`src/rtl/hazard_stall_ctrl_pkg.sv`:
```
// Shared constants, types and helpers for the pipeline hazard controller.
package hazard_stall_ctrl_pkg;

  // Primary opcodes (insn[31:27])
  localparam logic [4:0] RTYPE = 5'b00000;
  localparam logic [4:0] J     = 5'b00001;
  localparam logic [4:0] BNE   = 5'b00010;
  localparam logic [4:0] JAL   = 5'b00011;
  localparam logic [4:0] JR    = 5'b00100;
  localparam logic [4:0] ADDI  = 5'b00101;
  localparam logic [4:0] BLT   = 5'b00110;
  localparam logic [4:0] SW    = 5'b00111;
  localparam logic [4:0] LW    = 5'b01000;
  localparam logic [4:0] SETX  = 5'b10101;
  localparam logic [4:0] BEX   = 5'b10110;

  // R-type ALU ops (insn[6:2]) handled by the multdiv unit
  localparam logic [4:0] MUL = 5'b00110;
  localparam logic [4:0] DIV = 5'b00111;

  // Architectural registers with fixed roles
  localparam logic [4:0] R0  = 5'd0;
  localparam logic [4:0] R30 = 5'd30;
  localparam logic [4:0] R31 = 5'd31;

  // ALU operand source selects
  localparam logic [1:0] BYP_RF = 2'b00;
  localparam logic [1:0] BYP_XM = 2'b01;
  localparam logic [1:0] BYP_MW = 2'b10;

  // Multdiv sequencing states
  typedef enum logic [1:0] {
    IDLE     = 2'b00,
    MD_START = 2'b01,
    MD_BUSY  = 2'b10,
    MD_DONE  = 2'b11
  } md_state_t;

  // Register usage of one pipeline latch
  typedef struct packed {
    logic [4:0] dest;
    logic       dest_valid;
    logic [4:0] src_a;
    logic       src_a_valid;
    logic [4:0] src_b;
    logic       src_b_valid;
    logic       is_lw;
    logic       is_md;
    logic       is_div;
  } insn_regs_t;

  // True when a valid source reads the register a valid writer produces; $r0 never matches
  function automatic logic reg_match(input logic [4:0] src, input logic src_valid,
                                     input logic [4:0] dst, input logic dst_valid);
    return src_valid && dst_valid && (src != R0) && (src == dst);
  endfunction

endpackage

```
`src/rtl/hazard_stall_ctrl_insn_regs_decode.sv`:
```
// Extracts destination/source registers and multi-cycle flags from one instruction word.
module insn_regs_decode
  import hazard_stall_ctrl_pkg::*;
(
  input  logic [31:0] insn,
  output logic [4:0]  dest,
  output logic        dest_valid,
  output logic [4:0]  src_a,
  output logic        src_a_valid,
  output logic [4:0]  src_b,
  output logic        src_b_valid,
  output logic        is_lw,
  output logic        is_md,
  output logic        is_div
);

  logic [4:0] opcode_s;
  logic [4:0] alu_op_s;
  logic [4:0] rd_s;
  logic [4:0] rs_s;
  logic [4:0] rt_s;
  logic       unused_s;

  assign opcode_s = insn[31:27];
  assign rd_s     = insn[26:22];
  assign rs_s     = insn[21:17];
  assign rt_s     = insn[16:12];
  assign alu_op_s = insn[6:2];
  assign unused_s = ^{insn[11:7], insn[1:0]};

  // Classify the instruction into its register reads, register write and multdiv use
  always_comb begin
    dest        = R0;
    dest_valid  = 1'b0;
    src_a       = R0;
    src_a_valid = 1'b0;
    src_b       = R0;
    src_b_valid = 1'b0;
    is_lw       = 1'b0;
    is_md       = 1'b0;
    is_div      = 1'b0;
    case (opcode_s)
      RTYPE: begin
        dest        = rd_s;
        dest_valid  = (insn != 32'h0000_0000);  // all-zero word is a nop
        src_a       = rs_s;
        src_a_valid = 1'b1;
        src_b       = rt_s;
        src_b_valid = 1'b1;
        is_md       = (alu_op_s == MUL) || (alu_op_s == DIV);
        is_div      = (alu_op_s == DIV);
      end
      ADDI: begin
        dest        = rd_s;
        dest_valid  = 1'b1;
        src_a       = rs_s;
        src_a_valid = 1'b1;
      end
      LW: begin
        dest        = rd_s;
        dest_valid  = 1'b1;
        src_a       = rs_s;
        src_a_valid = 1'b1;
        is_lw       = 1'b1;
      end
      SW, BNE, BLT: begin
        src_a       = rs_s;
        src_a_valid = 1'b1;
        src_b       = rd_s;
        src_b_valid = 1'b1;
      end
      JR: begin
        src_b       = rd_s;
        src_b_valid = 1'b1;
      end
      BEX: begin
        src_b       = R30;
        src_b_valid = 1'b1;
      end
      JAL: begin
        dest        = R31;
        dest_valid  = 1'b1;
      end
      SETX: begin
        dest        = R30;
        dest_valid  = 1'b1;
      end
      default: begin
        dest_valid  = 1'b0;  // j and unknown opcodes touch no registers
      end
    endcase
  end

endmodule

```
`src/rtl/hazard_stall_ctrl.sv`:
```
// Pipeline hazard controller: stalls, squashes, operand bypass, multdiv sequencing and perf counters.
module hazard_stall_ctrl
  import hazard_stall_ctrl_pkg::*;
#(
  parameter int MD_MAX_CYCLES = 40,
  parameter int CNT_W         = 32
) (
  input  logic             clock,
  input  logic             reset,
  input  logic [31:0]      fd_insn,
  input  logic [31:0]      dx_insn,
  input  logic [31:0]      xm_insn,
  input  logic [31:0]      mw_insn,
  input  logic             branch_taken,
  input  logic             md_ready,
  input  logic             md_exception,
  output logic             stall_fd,
  output logic             stall_dx,
  output logic             squash_fd,
  output logic             squash_dx,
  output logic             ctrl_mult,
  output logic             ctrl_div,
  output logic             md_sel,
  output logic             md_err,
  output logic [1:0]       bypA_sel,
  output logic [1:0]       bypB_sel,
  output logic [CNT_W-1:0] stall_count,
  output logic [CNT_W-1:0] flush_count
);

  localparam int MD_CNT_W = $clog2(MD_MAX_CYCLES + 1);
  localparam int STG_FD   = 0;
  localparam int STG_DX   = 1;
  localparam int STG_XM   = 2;
  localparam int STG_MW   = 3;

  logic [31:0]        insn_s [4];
  insn_regs_t         dec_s  [4];

  md_state_t          state_r;
  md_state_t          state_nxt_s;
  logic [MD_CNT_W-1:0] md_cnt_r;
  logic               md_err_r;
  logic               ctrl_mult_r;
  logic               ctrl_div_r;
  logic [CNT_W-1:0]   stall_cnt_r;
  logic [CNT_W-1:0]   flush_cnt_r;

  logic               load_use_s;
  logic               md_go_s;
  logic               md_timeout_s;
  logic               md_hold_s;
  logic               md_sel_s;
  logic               stall_fd_s;
  logic               unused_s;

  assign insn_s[STG_FD] = fd_insn;
  assign insn_s[STG_DX] = dx_insn;
  assign insn_s[STG_XM] = xm_insn;
  assign insn_s[STG_MW] = mw_insn;

  for (genvar g = 0; g < 4; g++) begin : g_dec
    insn_regs_decode u_dec (
      .insn        (insn_s[g]),
      .dest        (dec_s[g].dest),
      .dest_valid  (dec_s[g].dest_valid),
      .src_a       (dec_s[g].src_a),
      .src_a_valid (dec_s[g].src_a_valid),
      .src_b       (dec_s[g].src_b),
      .src_b_valid (dec_s[g].src_b_valid),
      .is_lw       (dec_s[g].is_lw),
      .is_md       (dec_s[g].is_md),
      .is_div      (dec_s[g].is_div)
    );
  end

  // Not every stage needs every decoded field
  assign unused_s = ^{dec_s[STG_FD], dec_s[STG_XM], dec_s[STG_MW]};

  // Operand source: X/M result first (unless it is a load), then M/W writeback, else regfile
  function automatic logic [1:0] byp_sel(input logic [4:0] src, input logic src_valid,
                                         input insn_regs_t xm, input insn_regs_t mw);
    logic [1:0] sel;
    if (reg_match(src, src_valid, xm.dest, xm.dest_valid) && !xm.is_lw) begin
      sel = BYP_XM;
    end else if (reg_match(src, src_valid, mw.dest, mw.dest_valid)) begin
      sel = BYP_MW;
    end else begin
      sel = BYP_RF;
    end
    return sel;
  endfunction

  // Load-use detection, multdiv launch condition and busy timeout
  always_comb begin
    load_use_s   = dec_s[STG_DX].is_lw &&
                   (reg_match(dec_s[STG_FD].src_a, dec_s[STG_FD].src_a_valid,
                              dec_s[STG_DX].dest,  dec_s[STG_DX].dest_valid) ||
                    reg_match(dec_s[STG_FD].src_b, dec_s[STG_FD].src_b_valid,
                              dec_s[STG_DX].dest,  dec_s[STG_DX].dest_valid));
    md_go_s      = (state_r == IDLE) && dec_s[STG_DX].is_md && !branch_taken;
    md_timeout_s = (md_cnt_r == MD_CNT_W'(MD_MAX_CYCLES - 1));
  end

  // Multdiv FSM state register
  always_ff @(posedge clock) begin
    if (reset) begin
      state_r <= IDLE;
    end else begin
      state_r <= state_nxt_s;
    end
  end

  // Multdiv FSM next state; md_ready is only honoured while busy
  always_comb begin
    state_nxt_s = state_r;
    case (state_r)
      IDLE: begin
        if (md_go_s) begin
          state_nxt_s = MD_START;
        end else begin
          state_nxt_s = IDLE;
        end
      end
      MD_START: begin
        state_nxt_s = MD_BUSY;
      end
      MD_BUSY: begin
        if (md_ready || md_timeout_s) begin
          state_nxt_s = MD_DONE;
        end else begin
          state_nxt_s = MD_BUSY;
        end
      end
      MD_DONE: begin
        state_nxt_s = IDLE;
      end
      default: begin
        state_nxt_s = IDLE;
      end
    endcase
  end

  // Multdiv FSM outputs: front-end hold (including the launch cycle) and result select
  always_comb begin
    md_hold_s = 1'b0;
    md_sel_s  = 1'b0;
    case (state_r)
      IDLE: begin
        md_hold_s = md_go_s;  // keep the mul/div in D/X while it launches
      end
      MD_START, MD_BUSY: begin
        md_hold_s = 1'b1;
      end
      MD_DONE: begin
        md_sel_s  = 1'b1;
      end
      default: begin
        md_hold_s = 1'b0;
      end
    endcase
  end

  // Pipeline control outputs; a taken redirect wins over the load-use stall
  always_comb begin
    stall_fd_s  = 1'b0;
    stall_fd    = 1'b0;
    stall_dx    = 1'b0;
    squash_fd   = 1'b0;
    squash_dx   = 1'b0;
    ctrl_mult   = 1'b0;
    ctrl_div    = 1'b0;
    md_sel      = 1'b0;
    md_err      = 1'b0;
    bypA_sel    = BYP_RF;
    bypB_sel    = BYP_RF;
    stall_count = {CNT_W{1'b0}};
    flush_count = {CNT_W{1'b0}};
    if (reset) begin
      stall_fd_s = 1'b0;
    end else begin
      stall_fd_s  = md_hold_s || (load_use_s && !branch_taken);
      stall_fd    = stall_fd_s;
      stall_dx    = md_hold_s;
      squash_fd   = branch_taken;
      squash_dx   = branch_taken || load_use_s;
      ctrl_mult   = ctrl_mult_r;
      ctrl_div    = ctrl_div_r;
      md_sel      = md_sel_s;
      md_err      = md_sel_s && md_err_r;
      bypA_sel    = byp_sel(dec_s[STG_DX].src_a, dec_s[STG_DX].src_a_valid,
                            dec_s[STG_XM], dec_s[STG_MW]);
      bypB_sel    = byp_sel(dec_s[STG_DX].src_b, dec_s[STG_DX].src_b_valid,
                            dec_s[STG_XM], dec_s[STG_MW]);
      stall_count = stall_cnt_r;
      flush_count = flush_cnt_r;
    end
  end

  // Multdiv start pulses, busy cycle counter and latched error
  always_ff @(posedge clock) begin
    if (reset) begin
      ctrl_mult_r <= 1'b0;
      ctrl_div_r  <= 1'b0;
      md_cnt_r    <= {MD_CNT_W{1'b0}};
      md_err_r    <= 1'b0;
    end else begin
      ctrl_mult_r <= md_go_s && !dec_s[STG_DX].is_div;
      ctrl_div_r  <= md_go_s &&  dec_s[STG_DX].is_div;
      case (state_r)
        MD_START: begin
          md_cnt_r <= {MD_CNT_W{1'b0}};
          md_err_r <= 1'b0;
        end
        MD_BUSY: begin
          md_cnt_r <= md_cnt_r + MD_CNT_W'(1);
          if (md_ready) begin
            md_err_r <= md_exception;
          end else if (md_timeout_s) begin
            md_err_r <= 1'b1;
          end else begin
            md_err_r <= md_err_r;
          end
        end
        default: begin
          md_cnt_r <= md_cnt_r;
        end
      endcase
    end
  end

  // Saturating stall-cycle and redirect counters
  always_ff @(posedge clock) begin
    if (reset) begin
      stall_cnt_r <= {CNT_W{1'b0}};
      flush_cnt_r <= {CNT_W{1'b0}};
    end else begin
      if (stall_fd_s && (stall_cnt_r != {CNT_W{1'b1}})) begin
        stall_cnt_r <= stall_cnt_r + CNT_W'(1);
      end
      if (branch_taken && (flush_cnt_r != {CNT_W{1'b1}})) begin
        flush_cnt_r <= flush_cnt_r + CNT_W'(1);
      end
    end
  end

endmodule

```
`config.mk`:
```
export PLATFORM = asap7
export DESIGN_NAME = hazard_stall_ctrl
export DESIGN_NICKNAME = d
export VERILOG_FILES = /design/src/rtl/hazard_stall_ctrl_pkg.sv /design/src/rtl/hazard_stall_ctrl_insn_regs_decode.sv /design/src/rtl/hazard_stall_ctrl.sv
export SDC_FILE = /design/constraint.sdc
export NUM_CORES = 1
export LEC_CHECK = 0
export BUFFER_PORTS_ARGS = -buffer_cell BUFx2_ASAP7_75t_R
export CAP_MARGIN = 20
export CORE_MARGIN = 1
export CORE_UTILIZATION = 49
export CORNER = TC
export CTS_CLUSTER_SIZE = 24
export DETAILED_ROUTE_END_ITERATION = 6
export HOLD_SLACK_MARGIN = 8.0
export PLACE_DENSITY = 0.79
export SETUP_SLACK_MARGIN = 15.0
export SLEW_MARGIN = 20
export SYNTH_ARGS = -nofsm -noshare
export SYNTH_HDL_FRONTEND = slang
export SYNTH_HIERARCHICAL = 1
export SYNTH_MINIMUM_KEEP_SIZE = 0
export SYNTH_SLANG_ARGS = --single-unit
```
`constraint.sdc`:
```
# times in ps, capacitances in fF
create_clock -name clock -period 380 [get_ports clock]
set_input_delay 19 -clock clock [delete_from_list [all_inputs] [get_ports clock]]
set_output_delay 19 -clock clock [all_outputs]
set_load 5 [all_outputs]
```
`asap7_excerpts/config.mk`:
```
# Some lines of asap7/config.mk
# A value set with ?= is a default, which the design's own settings replace.
export DONT_USE_CELLS          = *x1p*_ASAP7* *xp*_ASAP7*
export DONT_USE_CELLS          += SDF* ICG*
export MIN_ROUTING_LAYER       ?= M2
export MIN_CLK_ROUTING_LAYER   ?= M4
export MAX_ROUTING_LAYER       ?= M7
```
`asap7_excerpts/tech.lef`:
```
# Some lines of asap7/lef/asap7_tech_1x_201209.lef
LAYER M1
  TYPE ROUTING ;
  DIRECTION VERTICAL ;
  PITCH 0.036 ;
  WIDTH 0.018 ;
END M1
LAYER M2
  TYPE ROUTING ;
  DIRECTION HORIZONTAL ;
  WIDTH 0.018 ;
  PITCH 0.045 0.036 ;
END M2
LAYER M3
  TYPE ROUTING ;
  DIRECTION VERTICAL ;
  PITCH 0.036 ;
  WIDTH 0.018 ;
END M3
LAYER M4
  TYPE ROUTING ;
  DIRECTION HORIZONTAL ;
  PITCH 0.048 ;
  WIDTH 0.024 ;
END M4
LAYER M5
  TYPE ROUTING ;
  DIRECTION VERTICAL ;
  PITCH 0.048 ;
  WIDTH 0.024 ;
END M5
LAYER M6
  TYPE ROUTING ;
  DIRECTION HORIZONTAL ;
  PITCH 0.064 ;
  WIDTH 0.032 ;
END M6
LAYER M7
  TYPE ROUTING ;
  DIRECTION VERTICAL ;
  PITCH 0.064 ;
  WIDTH 0.032 ;
  TYPE ROUTING ;
  DIRECTION VERTICAL ;
END M7
# Some lines of asap7/lef/asap7sc7p5t_28_R_1x_220121a.lef
SITE asap7sc7p5t
  CLASS CORE ;
  SIZE 0.054 BY 0.270 ;
END asap7sc7p5t
```
`asap7_excerpts/setRC.tcl`:
```
# Some lines of asap7/setRC.tcl
# Resistance in kohm and capacitance in fF, per um of wire. Final timing uses extracted values instead.
set_layer_rc -layer M2 -resistance 4.62311E-02 -capacitance 1.84542E-01
set_layer_rc -layer M3 -resistance 3.63251E-02 -capacitance 1.53955E-01
set_layer_rc -layer M4 -resistance 2.03083E-02 -capacitance 1.89434E-01
set_layer_rc -layer M5 -resistance 1.93005E-02 -capacitance 1.71593E-01
set_layer_rc -layer M6 -resistance 1.18619E-02 -capacitance 1.76146E-01
set_layer_rc -layer M7 -resistance 1.25311E-02 -capacitance 1.47030E-01
set_wire_rc -signal -resistance 3.23151E-02 -capacitance 1.73323E-01
set_wire_rc -clock -resistance 5.13971E-02 -capacitance 1.44549E-01
```
`asap7_excerpts/cells.lib`:
```
/* Excerpt of the cell library that the flow read, with its values unchanged. It holds, for a
   selection of cell families, the type with the most instances after synthesis of the first run.
   Some cells of the worst setup path after layout of the first run are included. Some of that
   path's arcs have their delay table, with only the index points near the path's slews and loads.
   All files have the units and conditions of the first. Everything else is left out. */
/* asap7/lib/NLDM/asap7sc7p5t_AO_RVT_TT_nldm_211120.lib.gz */
library (asap7sc7p5t_AO_RVT_TT_nldm_211120) {
  delay_model : table_lookup;
  capacitive_load_unit (1,ff);
  leakage_power_unit : "1pW";
  time_unit : "1ps";
  voltage_unit : "1V";
  nom_temperature : 25;
  nom_voltage : 0.7;
  operating_conditions (PVT_0P7V_25C) {
    process : 1;
    temperature : 25;
    voltage : 0.7;
  }
  lu_table_template (delay_template_7x7_x1) {
    variable_1 : input_net_transition;
    variable_2 : total_output_net_capacitance;
  }
  cell (AOI211x1_ASAP7_75t_R) {
    area : 0.17496;
    pin (Y) {
      direction : output;
      function : "(!A1 * !B * !C) + (!A2 * !B * !C)";
      max_capacitance : 46.08;
      timing () {
        related_pin : "A1";
        timing_sense : negative_unate;
        timing_type : combinational;
        cell_rise (delay_template_7x7_x1) {
          index_1 ("5, 10, 20");
          index_2 ("0.72, 1.44, 2.88");
          values ( \
            "13.2851, 17.4814, 25.8274", \
            "14.5881, 18.7957, 27.1566", \
            "16.7554, 21.014, 29.3844" \
          );
        }
      }
    }
    pin (A1) {
      direction : input;
      capacitance : 0.821352;
    }
    pin (A2) {
      direction : input;
      capacitance : 0.905058;
    }
    pin (B) {
      direction : input;
      capacitance : 0.880672;
    }
    pin (C) {
      direction : input;
      capacitance : 0.96419;
    }
  }
}
/* asap7/lib/NLDM/asap7sc7p5t_INVBUF_RVT_TT_nldm_220122.lib.gz */
library (asap7sc7p5t_INVBUF_RVT_TT_nldm_211120) {
  lu_table_template (delay_template_7x7_x1) {
    variable_1 : input_net_transition;
    variable_2 : total_output_net_capacitance;
  }
  cell (BUFx2_ASAP7_75t_R) {
    area : 0.0729;
    pin (Y) {
      direction : output;
      function : "A";
      max_capacitance : 92.16;
      timing () {
        related_pin : "A";
        timing_sense : positive_unate;
        timing_type : combinational;
        cell_fall (delay_template_7x7_x1) {
          index_1 ("5, 10");
          index_2 ("1.44, 2.88");
          values ( \
            "18.469, 21.5177", \
            "20.1543, 23.2247" \
          );
        }
      }
    }
    pin (A) {
      direction : input;
      capacitance : 0.534279;
    }
  }
  cell (INVx1_ASAP7_75t_R) {
    area : 0.04374;
    leakage_power () {
      value : 51.1588;
    }
    pin (Y) {
      direction : output;
      function : "!A";
      max_capacitance : 46.08;
    }
    pin (A) {
      direction : input;
      capacitance : 0.619928;
    }
  }
  cell (INVx2_ASAP7_75t_R) {
    area : 0.05832;
    pin (Y) {
      direction : output;
      function : "!A";
      max_capacitance : 92.16;
      timing () {
        related_pin : "A";
        timing_sense : negative_unate;
        timing_type : combinational;
        cell_fall (delay_template_7x7_x1) {
          index_1 ("20, 40, 80");
          index_2 ("1.44, 2.88, 5.76");
          values ( \
            "9.59509, 12.9774, 18.1067", \
            "12.5998, 17.2747, 24.2315", \
            "16.4394, 22.9061, 32.6405" \
          );
        }
      }
    }
    pin (A) {
      direction : input;
      capacitance : 1.19281;
    }
  }
}
/* asap7/lib/NLDM/asap7sc7p5t_SEQ_RVT_TT_nldm_220123.lib */
library (asap7sc7p5t_SEQ_RVT_TT_nldm_220123) {
  cell (DFFHQNx1_ASAP7_75t_R) {
    area : 0.2916;
    leakage_power () {
      value : 229.737;
    }
    pin (QN) {
      direction : output;
      function : "IQN";
      max_capacitance : 46.08;
    }
    pin (CLK) {
      direction : input;
      capacitance : 0.474736;
    }
    pin (D) {
      direction : input;
      capacitance : 0.558822;
    }
    ff (IQN,IQNN) {
      clocked_on : "CLK";
      next_state : "!D";
    }
  }
}
/* asap7/lib/NLDM/asap7sc7p5t_SIMPLE_RVT_TT_nldm_211120.lib.gz */
library (asap7sc7p5t_SIMPLE_RVT_TT_nldm_211120) {
  lu_table_template (delay_template_7x7_x1) {
    variable_1 : input_net_transition;
    variable_2 : total_output_net_capacitance;
  }
  cell (AND2x2_ASAP7_75t_R) {
    area : 0.08748;
    leakage_power () {
      value : 149.786;
    }
    pin (Y) {
      direction : output;
      function : "(A * B)";
      max_capacitance : 92.16;
    }
    pin (A) {
      direction : input;
      capacitance : 0.483326;
    }
    pin (B) {
      direction : input;
      capacitance : 0.526322;
    }
  }
  cell (NOR2x1_ASAP7_75t_R) {
    area : 0.08748;
    leakage_power () {
      value : 82.0628;
    }
    pin (Y) {
      direction : output;
      function : "(!A * !B)";
      max_capacitance : 46.08;
    }
    pin (A) {
      direction : input;
      capacitance : 1.00136;
    }
    pin (B) {
      direction : input;
      capacitance : 1.01718;
    }
  }
  cell (OR5x1_ASAP7_75t_R) {
    area : 0.11664;
    pin (Y) {
      direction : output;
      function : "(A) + (B) + (C) + (D) + (E)";
      max_capacitance : 46.08;
      timing () {
        related_pin : "A";
        timing_sense : positive_unate;
        timing_type : combinational;
        cell_fall (delay_template_7x7_x1) {
          index_1 ("5, 10, 20, 40");
          index_2 ("0.72, 1.44");
          values ( \
            "36.8071, 41.353", \
            "37.5952, 42.1319", \
            "39.6662, 44.2094", \
            "45.0645, 49.4377" \
          );
        }
      }
    }
    pin (A) {
      direction : input;
      capacitance : 0.516661;
    }
    pin (B) {
      direction : input;
      capacitance : 0.469667;
    }
    pin (C) {
      direction : input;
      capacitance : 0.468006;
    }
    pin (D) {
      direction : input;
      capacitance : 0.468636;
    }
    pin (E) {
      direction : input;
      capacitance : 0.505944;
    }
  }
}
```
## After elaboration in Yosys (flattened, before gate mapping)

Cells that the tools add are included.

| storage, ports and cells | value |
|---|---|
| logic and storage cells | 156 |
| input port bits | 133 |
| output and inout port bits | 76 |
| flip-flop bits (word level) | 75 |

| operators by class | value |
|---|---|
| multiplexer cells | 43 |
| equality and inequality tests | 39 |
| add/subtract/negate cells | 3 |
| reductions and logical operators | 64 |

Operators with widths:

| cell | number |
|---|---|
| 32-bit nonzero test | 3 |
| 5-bit case mux with 3 select lines | 5 |
| 32-bit by 1-bit adder with 32-bit output, second input constant | 2 |
| 32-bit two-way mux | 2 |
| 32-bit != test, second input constant | 2 |
| 5-bit by 3-bit == test with 1-bit output, second input constant | 12 |
| 5-bit == test | 6 |
| 1-bit logical AND | 29 |
| 5-bit by 2-bit == test with 1-bit output, second input constant | 5 |
| 5-bit == test, second input constant | 5 |
| 6-bit OR reduction | 4 |
| 1-bit two-way mux | 21 |
| 5-bit by 4-bit == test with 1-bit output, second input constant | 4 |
| 5-bit logical NOT | 4 |
| 5-bit nonzero test | 4 |
| 4-bit OR reduction | 5 |
| 2-bit two-way mux | 6 |
| 6-bit case mux with 2 select lines | 1 |
| 5-bit two-way mux | 2 |
| 1-bit case mux with 2 select lines | 5 |
| 3-bit OR reduction | 3 |
| 2-bit case mux with 4 select lines | 1 |
| 6-bit by 1-bit adder with 6-bit output, second input constant | 1 |
| 6-bit == test, second input constant | 1 |
| 9 further kinds | 16 |

## Depth between registers and ports, before layout

Gate-level depths: netlist of the first run.

| depth | value |
|---|---|
| depth after elaboration | 12 |
| mapped depth | 14 |
| depth with buffers taken out | 11 |

## Hierarchy

The synthesis of the first run kept the hierarchy.

By module, submodules not included:

| module | cells an instance | area each (sq um) | sequential area each (sq um) | instances |
|---|---|---|---|---|
| hazard_stall_ctrl | 575 | 70.640 | 21.870 | 1 |
| insn_regs_decode | 60 | 5.861 | 0.000 | 4 |

## Worst setup path before layout of the first run

Ideal clock, no wire load.

| timing | value |
|---|---|
| path kind | input-to-reg |
| from | in dx_insn[29] |
| to | reg stall_cnt_r[28] |
| path buffers | 2 |
| stages | 13 |
| path slack | -21.4 ps |
| library setup time | 20.1 ps |
| required time | 359.9 ps |
| arrival | 381.3 ps |
| cells stage by stage | BUFx2 > NOR2x1 > AND2x2 > OA21x2 > AO21x1 > XNOR2x2 > OA211x2 > AND5x1 > AOI211x1 > INVx2 > BUFx3 > AND3x1 > AO21x1 |

RTL lines:

| item | RTL line | source |
|---|---|---|
| from (decl) | hazard_stall_ctrl.sv:11 | `input logic [31:0] dx_insn,` |
| to (signal assigned) | hazard_stall_ctrl.sv:235 | `stall_cnt_r <= {CNT_W{1'b0}};` |
| to (signal assigned) | hazard_stall_ctrl.sv:239 | `stall_cnt_r <= stall_cnt_r + CNT_W'(1);` |
| to (decl) | hazard_stall_ctrl.sv:46 | `logic [CNT_W-1:0] stall_cnt_r;` |

## Use of the excerpt's cells after synthesis of the first run

Instances and area:

| cell type | number | area (sq um) |
|---|---|---|
| NOR2x1 | 104 | 9.098 |
| DFFHQNx1 | 75 | 21.870 |
| INVx1 | 69 | 3.018 |
| AND2x2 | 63 | 5.511 |
| BUFx2 | 38 | 2.770 |
| OR5x1 | 28 | 3.266 |
| AOI211x1 | 6 | 1.050 |
| INVx2 | 1 | 0.058 |
| other types (29) | 431 | 47.443 |
| total | 815 | 94.085 |

## Cell delays on the worst setup path of the routed design of the first run

Extracted parasitics: loads include the wires, and delays are computed at the effective capacitance, not at the whole load.

| start of the path | value |
|---|---|
| path kind | input-to-output |
| input arrival | 19.0 ps |

Arcs:

| cell type | pins | transitions | input wire delay (ps) | input transition (ps) | output load (fF) | cell delay (ps) |
|---|---|---|---|---|---|---|
| BUFx2 | A->Y | fall->fall | 0.0 | 0.1 | 1.35 | 16.6 |
| OR4x1 | D->Y | fall->fall | 0.1 | 9.3 | 0.58 | 36.7 |
| OR5x1 | A->Y | fall->fall | 0.0 | 12.7 | 0.61 | 37.5 |
| OR4x1 | B->Y | fall->fall | 0.0 | 15.0 | 0.73 | 36.5 |
| AO32x1 | B1->Y | fall->fall | 0.1 | 13.9 | 1.09 | 32.4 |
| AND2x2 | B->Y | fall->fall | 0.1 | 14.3 | 0.45 | 20.1 |
| OA211x2 | B->Y | fall->fall | 0.0 | 6.8 | 1.06 | 34.6 |
| AND5x2 | A->Y | fall->fall | 0.1 | 14.0 | 1.60 | 24.3 |
| AOI211x1 | A1->Y | fall->rise | 0.2 | 11.5 | 2.31 | 24.1 |
| INVx2 | A->Y | rise->fall | 0.4 | 39.1 | 2.75 | 16.4 |
| BUFx6f | A->Y | fall->fall | 0.6 | 18.9 | 2.31 | 20.4 |
| BUFx6f | A->Y | fall->fall | 0.4 | 7.5 | 5.22 | 18.3 |

| at the end point | value |
|---|---|
| arrival | 339.3 ps |
| required time | 361.0 ps |
| path slack | 21.7 ps |

==> results.md, run 1 <==
* Leak at 0.108 uW
* Tcrit/Tclk final at 94.3%
* Final hold vios at 0
* Max-cap violations at 0
* Starting Density at 50.3%
* Startpoint type of the worst setup path: input port
* Vias in the first global route at 7135
* Net Switching at 131 uW
* Via/cell ratio at 7.00
* Delay-heaviest family, CP: simple AND/OR/NAND/NOR gates
* Pint at 403 uW
* Num CTS Buffers at 9
* Hold-critical path depth at 4
* Vias at 7447
* Levels on crit path at 12
* Clock-pin slew on the worst setup and hold paths at 23 ps
* Die area at 232 sq um
* Period minus WS final at 358 ps
* Std-Cell Rows at 48
* Syn Inst Count at 736
* Remaining DRCs at 0
* CTS HTree Levels at 3
* CTS tree: done
* GP Congestion at 0.579
* Total wire length at 1.92 mm
* Post-synth design cell area at 85.8 sq um
* Worst Path Class, Setup: in2out
* Post-route ant nets at 0
* Sw frac at 24.5%
* GRT overflow at 0
* Setup violators final at 0
* Worst Reg-to-Reg Cells at 6
* Post-Syn Area per Cell at 0.117 sq um
* Avg WL per Cell at 1.80 um
* Peak supply drop at 0.00193 V
* Wire length on M3 at 861 um
* Max Buffers Root-to-Sink at 2
* Total Power at 533 uW
* Buffers on Ports at 196
* CP required at 361 ps
* Pins Over Slew Limit at 0
* Worst-margin pin slew at 207 ps
* DRT iter0 DRCs at 165
* M4 routed WL at 265 um
* Layout Nets at 1096
* Final hold slack at 12.1 ps
* Critical-path cell list: BUFx2 -> OR4x1 -> OR5x1 -> OR4x1 -> AO32x1 -> AND2x2 -> OA211x2 -> AND5x2 -> AOI211x1 -> INVx2 -> BUFx6f -> BUFx6f
* Max incr delay on CP at 37 ps
* Worst Path Arrival at 339 ps
* Ant diodes at 0
* Clock skew at 4.69 ps
* Sequential Power Share at 43.7%
* Die width at 15.2 um
* Yosys warning count at 36
* Power Density at 4930 nW/um^2
* 1st-pass router iterations at 4
* WL M2 at 709 um
* Layout area overhead at 26.0%
* Layout cell share with drive strength beyond 1 at 46.1%
* First-pass GRT wire length at 3.09 mm
* Post-Syn Nets at 869
* Largest net degree at the start of global routing at 53
* CP Max Fanout at 2
* Core area at 171 sq um
* Slowest CP cell: OR5x1
* Root buffer cell: BUFx4
* Slew HR at 35.3%
* Combinational Power Share at 18.5%
* DP Wirelength at 1.53 mm
* Insertion delay to the later sink of the worst-skew pair at 65 ps
* DIE HEIGHT at 15.2 um
* Min-Delay Path Class: in2reg
* GRT Total Usage at 9.96%
* Setup TNS at 0 ps
* IO Count at 209
* Clk pwr share at 37.8%
* RSZ-0062 raised after global routing: true
* FMAX at 2790 MHz
* Critical path buffers and inverters at 4
* Status: completed
* Crit path capture type: primary output
* Clk sink count at 75
## worst register-to-register path, stage delays in order, from the launching register on
cell      delay [ps]
DFFHQNx1          74
OR4x1             50
OR4x1             74
OR2x6             49
OR3x1             36
OR4x1             42
AOI211x1          16
## state kept, by name (all words and copies together) (netlist names)
name	cells
ctrl_div_r	1
ctrl_mult_r	1
flush_cnt_r	32
md_err_r	1
md_cnt_r	6
stall_cnt_r	32
state_r	2
## path summary, 6_finish.rpt
path | from | end | slack (ps)
worst min-delay path | dx_insn[2] | ctrl_div_r | 12
worst max-delay path | dx_insn[4] | stall_fd | 22
worst max register to register | stall_cnt_r[7] | stall_cnt_r[25] | 23
worst min register to register | flush_cnt_r[31] | flush_cnt_r[31] | 59
## layer usage
metal	global-route usage (%)	up-vias	part of all wire, %
M1	-	3076	-
M2	21.0	3827	37
M3	18.9	456	45
M4	5.55	88	14
M5	3.40	0	4.1
M6	0	0	0
M7	0	-	0
## power by group through the flow
stage | Sequential (uW) | Clock [uW] | Combinational [uW]
after detailed placement | 243 | 0 | 96.7
after global placement | 243 | 0 | 96.0
after floorplan | 244 | 0 | 64.9
after global routing | 233 | 209 | 103
after CTS | 233 | 202 | 97.8
final | 233 | 201 | 98.7
## area by class of cell
type / instances / area, sq um
timing repair buffer: 261 / 20.1
fill: 929 / 62.6
multi-input combinational: 547 / 57.9
sequential: 75 / 21.9
clock inverter: 1 / 0.0729
clock buffer: 15 / 2.26
tap: 96 / 2.80
inverter: 69 / 3.09
## cells in the final DEF, fill, tap and decap left out, types with 3 or more instances in the layout
| master | instances |
|---|---|
| AND5x1 | 10 |
| AND2x2 | 46 |
| BUFx2 | 202 |
| NOR2x2 | 3 |
| INVx2 | 5 |
| OR3x1 | 36 |
| AOI21x1 | 4 |
| OAI21x1 | 21 |
| XOR2x2 | 19 |
| AO21x1 | 40 |
| BUFx4 | 9 |
| NOR3x1 | 3 |
| NOR2x1 | 95 |
| XNOR2x2 | 29 |
| BUFx6f | 4 |
| OA21x2 | 22 |
| AND3x1 | 36 |
| OR4x1 | 54 |
| AO221x1 | 8 |
| AND2x4 | 5 |
| INVx1 | 64 |
| BUFx3 | 57 |
| AO32x1 | 7 |
| AND4x1 | 20 |
| NAND2x1 | 14 |
| OR2x2 | 12 |
| DFFHQNx1 | 75 |
| AOI211x1 | 6 |
| OA211x2 | 17 |
| OR5x1 | 25 |
## stage by stage
stage                     setup WS [ps]  cell area, sq um  cells  util (%)
after global routing               10.8               108   1064      63.3
after CTS                          9.67               108   1063      63.1
final                              21.7               108   1064      63.3
after floorplan                   -7.09              86.9    736         -
after global placement            -34.7               105   1038      61.3
after detailed placement          -34.7               105   1038      61.3
## what timing repair did
action,CTS,global route
setup buffers,2,1
hold buffers,7,0
pin swaps,2,7
setup endpoints to repair,3,6
resized for setup,3,10
hold endpoints to repair,5,0
(Power assumes the default switching activity.)
==> inputs of run 2 (changes only) <==
SETUP_SLACK_MARGIN = 30.0   (was 15.0)
==> run 2 against run 1 <==
Routed wire length rose by 2.9%. Cell area up 3.0%. Sequential share of layout area down 0.58 points.
==> results.md, run 2 (same netlist as run 1, synthesis figures left out) <==
* Status: completed
* Max Buffers Root-to-Sink at 2
* DIE HEIGHT at 15.2 um
* Die area at 232 sq um
* Pins Over Slew Limit at 0
* Avg WL per Cell at 1.82 um
* Layout cell share with drive strength beyond 1 at 47.9%
* Pint at 363 uW
* GRT Total Usage at 10.1%
* Vias at 7545
* Vias in the first global route at 7191
* Wire length on M3 at 904 um
* GRT overflow at 0
* Worst Path Class, Setup: in2out
* Setup violators final at 0
* Non-filler cells, final at 1082
* Placed insts at 1043
* Most common cell after layout, fill and taps aside: BUFx2
* M4 routed WL at 236 um
* Min-Delay Path Class: in2reg
* FMAX at 2740 MHz
* Sw frac at 26.7%
* Clk pwr share at 31.5%
* Startpoint type of the worst setup path: input port
* CP required at 361 ps
* WL M2 at 750 um
* Worst-margin pin slew at 141 ps
* Die width at 15.2 um
* Num CTS Buffers at 9
* Peak supply drop at 0.00159 V
* Post-route ant nets at 0
* Remaining DRCs at 0
* Layout area overhead at 29.8%
* CTS HTree Levels at 3
* Leak at 0.115 uW
* Crit path capture type: primary output
* Clock-pin slew on the worst setup and hold paths at 24 ps
* Layout Nets at 1115
* DP Wirelength at 1.53 mm
* Insertion delay to the later sink of the worst-skew pair at 64 ps
* Slew HR at 55.9%
* DRT iter0 DRCs at 184
* Buffers on Ports at 196
* Top Registers: flush_cnt_r: 32 flops, stall_cnt_r: 32 flops, md_cnt_r: 6 flops
* Most frequent cells in the layout: BUFx2, NOR2x1, BUFx3
* Starting Density at 50.3%
* 1st-pass router iterations at 4
* Std-Cell Rows at 48
* Tcrit/Tclk final at 96.0%
* IO Count at 209
* CP Max Fanout at 2
* Total wire length at 1.97 mm
* Clock skew at 4.97 ps
* RSZ-0062 raised after global routing: true
* Root buffer cell: BUFx4
* Fill count at 872
* Largest net degree at the start of global routing at 60
* CTS tree: done
* Clk sink count at 75
* Final hold slack at 12.3 ps
* GP Congestion at 0.576
* First-pass GRT wire length at 3.13 mm
* Power Density at 4450 nW/um^2
* Period minus WS final at 365 ps
* Core area at 171 sq um
* Via/cell ratio at 6.97
* Ant diodes at 0
* Final hold vios at 0
* Worst Path Arrival at 346 ps
* Combinational Power Share at 21.5%
* Placement Cell Area at 105 sq um
* Max-cap violations at 0
* Sequential Power Share at 47.0%
* Post-layout instance area at 111 sq um
* Net Switching at 133 uW
## run 2: changes by cell type in the layout (fill, tap and decap cells not counted), sizes merged
cell	change
INV	+2
BUF	+16
## run 2: final timing paths
path                                   endpoint       startpoint  depth (start not counted)  slack [ps]
worst max-delay path                   stall_fd       dx_insn[7]                         12          15
worst min-delay path                 ctrl_div_r       dx_insn[2]                          4          12
worst max register to register  stall_cnt_r[21]   stall_cnt_r[2]                          7          36
worst min register to register  flush_cnt_r[31]  flush_cnt_r[31]                          1          58
## run 2: layout make-up
class | count | area, sq um | share of cell area (%)
inverter | 69 | 3.13 | 2.81
tap | 96 | 2.80 | 2.51
timing repair buffer | 280 | 23.5 | 21.1
clock buffer | 12 | 1.40 | 1.26
multi-input combinational | 547 | 58.5 | 52.5
clock inverter | 3 | 0.248 | 0.222
sequential | 75 | 21.9 | 19.6
## run 2: through the flow
stage                     total power (uW)  TNS [ps]  utilization (%)  setup slack, ps
after floorplan                        309     -19.7                -            -7.09
after global placement                 340      -645             61.6            -36.1
after detailed placement               341      -700             61.6            -38.3
after CTS                              492         0             63.7             13.5
after global routing                   508         0             65.3             9.29
final                                  496         0             65.3             15.4
## run 2: power groups by stage
stage	sequential [uW]	combinational (uW)	clock, uW
after floorplan	244	64.9	0
after global placement	243	97.1	0
after detailed placement	243	97.9	0
after CTS	233	103	156
after global routing	233	111	163
final	233	107	156
## run 2: worst max-delay path, stage by stage
cell and delay (ps):
BUFx6f 12, OR4x1 36, OR5x1 38, OR4x1 39, AO32x1 33, AND2x2 21
OA211x2 35, AND5x2 24, AOI211x1 28, INVx2 18, BUFx6f 21, BUFx6f 18
## run 2: metal layers
layer / vias to the layer above / GRT usage [%] / share of wire (%)
M1: 3113 / - / -
M2: 3919 / 21.7 / 38
M3: 413 / 19.3 / 46
M4: 100 / 5.15 / 12
M5: 0 / 3.20 / 4.1
M6: 0 / 0 / 0
M7: - / 0 / 0
## run 2: what timing repair did
action,CTS,global route
setup endpoints to repair,10,23
gates resized for setup,33,40
hold endpoints to repair,5,0
setup buffers,4,12
hold buffers,7,0
pin swaps,18,20
gates cloned,0,1
==> inputs of run 3 (changes only) <==
--- a/config.mk
+++ b/config.mk
@@ -10,3 +10,3 @@
 export CORE_MARGIN = 1
-export CORE_UTILIZATION = 49
+export CORE_UTILIZATION = 25
 export CORNER = TC
@@ -15,3 +15,2 @@
 export HOLD_SLACK_MARGIN = 8.0
-export PLACE_DENSITY = 0.79
 export SETUP_SLACK_MARGIN = 30.0
--- a/constraint.sdc
+++ b/constraint.sdc
@@ -4,2 +4,2 @@
 set_output_delay 19 -clock clock [all_outputs]
-set_load 5 [all_outputs]
+set_load 2 [all_outputs]
==> run 3 against run 2 <==
Highest routed layer unchanged. Global-route usage fell by 3.8 points. Largest cell class unchanged. Worst hold slack improved by 2.7 ps. Fmax fell by 0.48%. Routed wire length rose by 13%. Clock power barely moved. Largest power group unchanged. Cell count rose by 4.1%. Critical path depth did not move. Setup slack got worse by 1.8 ps.
==> results.md, run 3 (same netlist as run 1, synthesis figures left out) <==
* WL M2 at 949 um
* 1st-pass router iterations at 3
* CP Max Fanout at 32
* Slew HR at 44.4%
* DRT iter0 DRCs at 160
* IO Count at 209
* Startpoint type of the worst setup path: input port
* Power Density at 4430 nW/um^2
* Buffers on Ports at 196
* Final hold slack at 15.1 ps
* Clock skew at 4.59 ps
* Num CTS Buffers at 9
* Core area at 339 sq um
* Period minus WS final at 366 ps
* Total wire length at 2.23 mm
* Setup slack, reg-to-reg at 31 ps
* Fill count at 1640
* Min-Delay Path Class: in2reg
* Worst Path Class, Setup: in2reg
* Status: completed
* Top Registers: flush_cnt_r: 32 flops, stall_cnt_r: 32 flops, md_cnt_r: 6 flops
* Die area at 421 sq um
* Setup violators final at 0
* Layout cell share with drive strength beyond 1 at 47.4%
* Register Area at 21.9 sq um
* GRT overflow at 0
* RSZ-0062 raised after global routing: true
* Most frequent cells in the layout: BUFx2, NOR2x1, DFFHQNx1, BUFx3, INVx1
* Non-filler cells, final at 1126
* Pins Over Slew Limit at 0
* Die width at 20.5 um
* Area of the multi-input gates at 58.0 sq um
* Clk sink count at 75
* FMAX at 2730 MHz
* Layout area overhead at 31.1%
* Starting Density at 25.3%
* Wire length on M3 at 964 um
* Tcrit/Tclk final at 96.4%
* Max-cap violations at 0
* Placed insts at 1093
* Max Buffers Root-to-Sink at 2
* Most common cell after layout, fill and taps aside: BUFx2
* Via/cell ratio at 6.74
* Ant diodes at 0
* Std-Cell Rows at 68
* CTS HTree Levels at 3
* Layout Nets at 1118
* Final hold vios at 0
* DP Wirelength at 1.76 mm
* Post-route ant nets at 0
* Vias at 7594
* Crit path capture type: flip-flop
* Peak supply drop at 0.00227 V
* Vias in the first global route at 7248
* CP required at 430 ps
* CTS tree: done
* Post-place setup slack at -56.7 ps
* GP Congestion at 0.567
* M4 routed WL at 244 um
* Insertion delay to the later sink of the worst-skew pair at 65 ps
* First-pass GRT wire length at 3.50 mm
* GRT Total Usage at 6.22%
* Worst Path Arrival at 417 ps
* Worst Slack Setup Final at 13.6 ps
* DIE HEIGHT at 20.5 um
* Avg WL per Cell at 1.98 um
* Worst-margin pin slew at 178 ps
* Remaining DRCs at 0
* Clock-pin slew on the worst setup and hold paths at 25 ps
* Largest net degree at the start of global routing at 89
* Root buffer cell: BUFx4
* Leak at 0.114 uW
run 3: critical path, cell delays in order:
cell      delay (ps)
BUFx12f           13
OR4x1             36
OR5x1             43
OR4x1             35
AO32x1            33
AND2x2            22
OA211x2           37
AND5x2            24
AOI211x1          27
BUFx4             60
OR3x1             29
AND3x1            24
run 3: final timing paths:
path	from	end	cells after the start
max	dx_insn[12]	stall_cnt_r[21]	12
min	md_ready	state_r[0]	5
min reg2reg	flush_cnt_r[31]	flush_cnt_r[31]	1
max reg2reg	stall_cnt_r[2]	stall_cnt_r[19]	6
run 3: timing repair:
item | in CTS | in global routing
resized for setup | 40 | 19
setup buffers | 5 | 5
hold endpoints to repair | 5 | 0
setup endpoints to repair | 19 | 37
hold buffers | 7 | 0
pin swaps | 17 | 15
run 3: layout make-up:
class	count	share of cell area, %
multi-input cells	547	51.5
flip-flops and latches	75	19.4
clock buffers	12	1.20
repair buffers	283	21.1
well taps	136	3.52
clock inverters	4	0.505
inverters	69	2.77
run 3: per-stage QoR:
step	instance area, sq um	total power, uW	utilization [%]	setup TNS (ps)
after floorplan	86.9	308	-	-6.86
after global placement	107	342	31.6	-1230
after detailed placement	107	342	31.6	-1271
after CTS	111	500	32.7	0
after global routing	113	514	33.2	0
final	113	498	33.2	0
run 3: layer usage:
metal	vias up	GRT usage, %	part of all wire [%]
M1	3120	-	-
M2	3950	14.7	43
M3	445	11.3	43
M4	79	2.90	11
M5	0	1.58	3.0
M6	0	0	0
M7	-	0	0
run 3: where the power goes:
| part | switching [uW] | leakage [uW] | internal, uW | total, uW |
|---|---|---|---|---|
| sequential | 0.327 | 0.0164 | 233 | 233 |
| combinational | 46.2 | 0.0951 | 59.5 | 106 |
| clock | 90.6 | 0.00208 | 68.9 | 159 |
| total | 137 | 0.114 | 361 | 498 |
